### src/rtl/preempt_timer.sv
// Pre-emption countdown timer: loaded from the internal bus, counts down while
// unprivileged, raises timeout until acknowledged, then auto-reloads and resumes.
module preempt_timer #(
  parameter int unsigned DATA_WIDTH = 16,
  parameter int unsigned PRESCALE   = 1
) (
  input  logic                  clk,
  input  logic                  reset,
  input  logic                  timer_in,
  input  logic [DATA_WIDTH-1:0] bus_in,
  input  logic                  privileged,
  input  logic                  timeout_ack,
  output logic                  timeout,
  output logic                  armed,
  output logic [DATA_WIDTH-1:0] count,
  output logic [1:0]            timer_state
);

  localparam int unsigned PW = (PRESCALE > 1) ? $clog2(PRESCALE) : 1;
  localparam logic [PW-1:0] PRE_LAST = PW'(PRESCALE - 1);
  localparam logic [DATA_WIDTH-1:0] COUNT_ONE = DATA_WIDTH'(1);

  typedef enum logic [1:0] {
    ST_DISARMED = 2'd0,
    ST_RUNNING  = 2'd1,
    ST_EXPIRED  = 2'd2,
    ST_ILLEGAL  = 2'd3
  } state_t;

  state_t                state_q, state_d;
  logic [DATA_WIDTH-1:0] count_q, count_d;
  logic [DATA_WIDTH-1:0] reload_q, reload_d;
  logic [PW-1:0]         pre_q, pre_d;

  // State and datapath registers
  always_ff @(posedge clk) begin
    if (reset) begin
      state_q  <= ST_DISARMED;
      count_q  <= '0;
      reload_q <= '0;
      pre_q    <= '0;
    end else begin
      state_q  <= state_d;
      count_q  <= count_d;
      reload_q <= reload_d;
      pre_q    <= pre_d;
    end
  end

  // Next-state: load beats acknowledge beats tick
  always_comb begin
    state_d  = state_q;
    count_d  = count_q;
    reload_d = reload_q;
    pre_d    = pre_q;
    if (timer_in) begin
      reload_d = bus_in;
      count_d  = bus_in;
      pre_d    = '0;
      state_d  = (bus_in == '0) ? ST_DISARMED : ST_RUNNING;
    end else begin
      case (state_q)
        ST_DISARMED: ;
        ST_RUNNING: begin
          // Privileged cycles freeze the prescaler so partial periods survive
          if (!privileged) begin
            if (pre_q == PRE_LAST) begin
              pre_d = '0;
              if (count_q <= COUNT_ONE) begin
                count_d = '0;
                state_d = ST_EXPIRED;
              end else begin
                count_d = count_q - COUNT_ONE;
              end
            end else begin
              pre_d = pre_q + PW'(1);
            end
          end
        end
        ST_EXPIRED: begin
          count_d = '0;
          pre_d   = '0;
          if (timeout_ack) begin
            count_d = reload_q;
            state_d = ST_RUNNING;
          end
        end
        default: begin
          state_d = ST_DISARMED;
          count_d = '0;
          pre_d   = '0;
        end
      endcase
    end
  end

  assign timeout     = (state_q == ST_EXPIRED);
  assign armed       = (state_q == ST_RUNNING);
  assign count       = count_q;
  assign timer_state = state_q;

endmodule

### config.mk
export PLATFORM = asap7
export DESIGN_NAME = preempt_timer
export DESIGN_NICKNAME = d
export VERILOG_FILES = /design/src/rtl/preempt_timer.sv
export SDC_FILE = /design/constraint.sdc
export NUM_CORES = 1
export LEC_CHECK = 0
export BUFFER_PORTS_ARGS = -buffer_cell BUFx2_ASAP7_75t_R
export CAP_MARGIN = 20
export CORE_UTILIZATION = 30
export CORNER = BC
export CTS_BUF_LIST = BUFx4_ASAP7_75t_R BUFx8_ASAP7_75t_R
export DETAILED_ROUTE_END_ITERATION = 8
export GPL_TIMING_DRIVEN = 1
export PLACE_DENSITY = 0.56
export REMOVE_ABC_BUFFERS = 1
export SLEW_MARGIN = 20
export SYNTH_ARGS = -nofsm -noshare
export SYNTH_HDL_FRONTEND = slang
export SYNTH_SLANG_ARGS = --single-unit
### constraint.sdc
# times in ps, capacitances in fF
create_clock -name clk -period 260 [get_ports clk]
set_input_delay 13 -clock clk [delete_from_list [all_inputs] [get_ports clk]]
set_output_delay 13 -clock clk [all_outputs]
set_load 2 [all_outputs]
==> impl_metrics.ini, run 1 <==
[outcome]
status = complete, no violations

[synth]
syn_inst = 231
ys_types = 32
syn_area_um2 = 30.0
ys.flop_type = DFFHQNx1
yosys_register_bits = 34
seq_area_frac_synth = 0.330
yosysWarnings = 1
synth.avg_cell_area_um2 = 0.130
ys_async_sr_fraction = 0

[power_and_ir_drop]
ir_drop_mv = 3.24
p_leak_nw = 20.7
p_per_area_mw_per_mm2 = 15000

[route]
num_vias = 2325
detail_route.first_pass.iterations = 4
routed_wl_um = 652
dr.first_iter.drc_count = 58
drc_errors = 0
viasPerCell = 6.53
ant_nets = 0
wl_per_cell_um = 1.83

[grt]
overflow = 0
grt_first_pass_wirelength_um = 1040
grtUsageTotal = 0.0549
grt_max_degree = 36
grt_pass1_vias = 2182

[worst_setup_path]
cp.required_ps = 293
critPathMaxStageDelay_ps = 57
critPathKind = reg2reg
cp_max_fo = 16
slowest_stage = OR4x1
path_cells = INVx2 -> OR4x1 -> OA211x2 -> AO221x2 -> AOI21x1
path_buf_inv = 1
start_kind = flop
crit_family = compound AO/OA/AOI/OAI gates
cp-end-kind = flop
arrival_ps = 242

[sta]
slew_headroom = 0.676
tightest_slew_ps = 104
drv_slew = 0
min_period_ps = 209
fin_tns_setup_ps = 0
holdWs_ps = 5.89
finalHoldViolCount = 0
setup_violations = 0
finalClockSkew_ps = 2.48
fin_crit_sh = 0.804
fmax_ghz = 4.78
rsz0062_at_grt = no

[place]
place_congestion = 0.551
port_buffers = 40
dpl.hpwl_um = 479

[die]
die_x_um = 12.0
rows = 36
design.die.area_um2 = 144
initial_core_util = 0.311
core_area_um2 = 96.6
ios = 41
die_h_um = 12.0

[cells_and_area]
nNetsFinal = 304
final_layout_size_suffix_gt1_frac = 0.468
area_delta_synth_final_pct = 20.1
diodes = 0
fillCellCount = 483
fin_util = 0.374

[cts]
cts_tree = built
postCtsSetupBuffers = 0
cts-root-buf = BUFx4
cts_max_path_buffers = 2
htreeDepth = 2
postCtsResizedCells = 0
clk_pin_slew_ps = 16
cts_sinks = 34
clk_latency_ps = 41
hold_buffers = 18
cts_buffers = 5

[run]
drv_cap = 0

[worst_hold_path]
hold_class = in2reg
==> synth_stat cells, types with 5 or more instances <==
cell type / count / area share
DFFHQNx1: 34 / 0.33
OA21x2: 30 / 0.10
NAND2x1: 20 / 0.058
NOR2x1: 18 / 0.052
INVx1: 17 / 0.025
BUFx2: 13 / 0.032
AO21x1: 10 / 0.029
OA211x2: 10 / 0.039
AOI211x1: 9 / 0.052
OR4x1: 7 / 0.024
XNOR2x2: 7 / 0.037
AND2x2: 6 / 0.017
AND3x1: 6 / 0.017
OR3x1: 6 / 0.017
AND5x1: 5 / 0.019
AOI21x1: 5 / 0.019
==> per-stage QoR <==
step	power (W)	setup slack (ps)	instance area, um^2	instances
floorplan	0.000358	47.6	28.6	215
global route	0.000557	44.2	36.1	356
detailed placement	0.000402	48.7	33.9	330
CTS	0.000544	52.2	36.1	356
finish	0.000542	50.8	36.1	356
global placement	0.000402	51.9	33.9	330
==> state kept, by name (all words and copies together), names as in the netlist <==
name         flops
timer_state      2
count           16
reload_q        16
==> power breakdown <==
group	switching (W)	internal, W
logic	0.0000813	0.0000886
registers	0.0000168	0.000215
clock network	0.0000733	0.0000669
total	0.000171	0.000370
==> area by class of cell <==
cell class,count,area (um^2),area share
Clock buffer,6,0.685,0.0190
Clock inverter,2,0.146,0.00404
Inverter,19,0.860,0.0238
Multi-Input combinational cell,162,17.8,0.494
Sequential cell,34,9.91,0.275
Tap cell,72,2.10,0.0582
Timing Repair Buffer,61,4.55,0.126
==> worst reg2reg max path, stage delays in order, from the launching register on <==
cell and delay [ps]:
DFFHQNx1 52, INVx2 13, OR4x1 57, OA211x2 44
AO221x2 26, AOI21x1 9
==> final timing paths <==
path | startpoint | to | slack [ps] | cells after the start
worst min-delay path | reset | count[1] | 6 | 2
worst min register to register | count[11] | count[11] | 44 | 1
worst max-delay path | timer_state[0] | count[10] | 51 | 5
worst max register to register | timer_state[0] | count[10] | 51 | 5
==> layout by cell type (no fill, tap or decap), types with 7 or more instances in the layout <==
cell      count
OA211x2      10
BUFx2        58
AOI211x1      9
INVx1        17
OA21x2       30
XNOR2x2       7
DFFHQNx1     34
OR4x1         7
NOR2x1       18
AO21x1       10
NAND2x1      20
==> layer usage <==
layer	wire length (um)	track usage	vias up
M1	-	-	925
M2	277	0.125	1266
M3	305	0.105	100
M4	34	0.0147	34
M5	34	0.0238	0
M6	0	0	0
M7	0	0	-
==> cells by family (layout without fill, tap and decap cells) <==
| logic type | Yosys count | after routing | synth area share |
|---|---|---|---|
| compound gates | 70 | 70 | 0.272 |
| xor+xnor | 7 | 7 | 0.0374 |
| buf+inv | 35 | 88 | 0.0767 |
| flops | 34 | 34 | 0.330 |
| simple gates | 85 | 85 | 0.284 |
Power figures use the tool's default switching activity.
==> run 2: changes to the inputs <==
--- a/config.mk
+++ b/config.mk
@@ -12,7 +12,7 @@
 export CTS_BUF_LIST = BUFx4_ASAP7_75t_R BUFx8_ASAP7_75t_R
 export DETAILED_ROUTE_END_ITERATION = 8
 export GPL_TIMING_DRIVEN = 1
-export PLACE_DENSITY = 0.56
+export PLACE_DENSITY = 0.57
 export REMOVE_ABC_BUFFERS = 1
 export SLEW_MARGIN = 20
 export SYNTH_ARGS = -nofsm -noshare
==> constraint.sdc (replaced) <==
# times in ps, capacitances in fF
create_clock -name clk -period 180 [get_ports clk]
set_input_delay 9 -clock clk [delete_from_list [all_inputs] [get_ports clk]]
set_output_delay 9 -clock clk [all_outputs]
set_load 2 [all_outputs]
==> impl_metrics.ini, run 2 (synthesized netlist as in run 1, its figures left out) <==
[die]
die_x_um = 12.0
initial_core_util = 0.311
core_area_um2 = 96.6
ios = 41
rows = 36
die_h_um = 12.0
design.die.area_um2 = 144

[route]
detail_route.first_pass.iterations = 3
wl_m3_um = 330
dr.first_iter.drc_count = 59
drc_errors = 0
ant_nets = 0
routed_wl_um = 711
m4_length_um = 50
wl_per_cell_um = 1.76
drt-m2-wl_um = 302
viasPerCell = 6.10
dr.max_layer_used = M5
num_vias = 2458

[cts]
htreeDepth = 2
cts_sinks = 34
cts_tree = built
clk_pin_slew_ps = 16
cts_max_path_buffers = 2
clk_latency_ps = 41
cts-root-buf = BUFx4
cts_buffers = 5

[worst_setup_path]
critPathMaxStageDelay_ps = 41
cp.required_ps = 210
start_kind = flop
path_cells = AND4x2 -> BUFx6f -> AND5x2 -> XNOR2x2 -> OA21x2 -> AOI211x1
slowest_stage = DFFHQNx1
critPathKind = reg2reg
cp-end-kind = flop
cp_max_fo = 5
arrival_ps = 213

[sta]
slew_headroom = 0.761
fin_crit_sh = 1.01
drv_slew = 0
finalClockSkew_ps = 2.54
finalHoldViolCount = 0
tightest_slew_ps = 76.4
rsz0062_at_grt = yes
layout_setup_ws_ps = -2.62
setup_violations = 5
min_period_ps = 183
fmax_ghz = 5.48

[place]
place_congestion = 0.545
place_ws_ps = -7.79
dpl.hpwl_um = 515
port_buffers = 40

[cells_and_area]
layout.area.seq_um2 = 9.91
final_common_cell = BUFx2
multiInputGateArea_um2 = 18.4
final_layout_size_suffix_gt1_frac = 0.556
area_delta_synth_final_pct = 35.8
nNetsFinal = 351
diodes = 0
fillCellCount = 512
layout_common_cells = BUFx2, BUFx3, DFFHQNx1

[power_and_ir_drop]
p_per_area_mw_per_mm2 = 20700
clkPwrFrac = 0.237
p_leak_nw = 26.0
power_w = 0.000846
intPower_w = 0.000584
p_sw_frac = 0.309
pwr-share-comb = 0.378
ir_drop_mv = 5.52
switchingPower_w = 0.000262
p_seq_frac = 0.384

[grt]
grtUsageTotal = 0.0609
grt_pass1_vias = 2359
overflow = 0
grt_max_degree = 34
grt_first_pass_wirelength_um = 1140

[run]
drv_cap = 0

[outcome]
violations = setup timing
status = complete, but fails checks

[worst_hold_path]
hold_class = in2reg
==> run 2: cell count changes in the layout (fill, tap and decap cells not counted), moves of 2 or more <==
| cell | delta |
|---|---|
| BUFx3 | +41 |
| AND5x2 | +2 |
| AND5x1 | -2 |
| BUFx6f | +3 |
| BUFx2 | +2 |
==> run 2: power groups by stage <==
stage / clock, W / sequential [W] / combinational [W]
finish: 0.000201 / 0.000325 / 0.000320
global route: 0.000213 / 0.000326 / 0.000334
CTS: 0.000204 / 0.000325 / 0.000315
detailed placement: 0 / 0.000334 / 0.000293
global placement: 0 / 0.000334 / 0.000293
floorplan: 0 / 0.000340 / 0.000177
==> run 2: worst paths after layout <==
kind,startpoint,to,slack (ps),depth (start not counted)
worst max-delay path,count[2],count[11],-3,6
worst max register to register,count[2],count[11],-3,6
worst min register to register,reload_q[9],reload_q[9],47,2
worst min-delay path,timeout_ack,timer_state[1],2,4
==> run 2: timing repair <==
item,CTS,global route
gates cloned,1,1
setup endpoints to repair,9,13
gates resized for setup,5,4
setup buffers,4,2
pin swaps,6,8
hold buffers,20,0
hold endpoints to repair,24,0
==> run 2: critical path: cells and delay by family (launching register included) <==
family | cells | cell delay [ps]
simple gates | 2 | 62
flops | 1 | 41
compound gates | 2 | 27
xor+xnor | 1 | 25
buf+inv | 1 | 16
==> run 2: layout make-up <==
type	instances	share of cell area
repair buffers	107	0.214
flip-flops and latches	34	0.243
clock inverters	2	0.00357
clock buffers	6	0.0168
multi-input cells	163	0.451
inverters	19	0.0211
well taps	72	0.0514
==> run 2: stage by stage <==
| stage | setup TNS (ps) | hold slack (ps) | utilization | cell area [um^2] | instances |
|---|---|---|---|---|---|
| 2_1_floorplan | -225 | 3.73 | - | 28.6 | 215 |
| 3_3_place_gp | -26.4 | 37.7 | 0.386 | 37.2 | 367 |
| 3_5_place_dp | -29.6 | 37.9 | 0.386 | 37.2 | 367 |
| 4_1_cts | -10.4 | 1.55 | 0.418 | 40.4 | 400 |
| 5_1_grt | -42.2 | 2.67 | 0.423 | 40.8 | 403 |
| 6_report | -7.29 | 2.37 | 0.423 | 40.8 | 403 |
==> run 2: metal layers <==
| layer | GRT usage | up-vias |
|---|---|---|
| M7 | 0 | - |
| M6 | 0 | 0 |
| M5 | 0.0208 | 0 |
| M4 | 0.0166 | 28 |
| M3 | 0.115 | 121 |
| M2 | 0.145 | 1289 |
| M1 | - | 1020 |
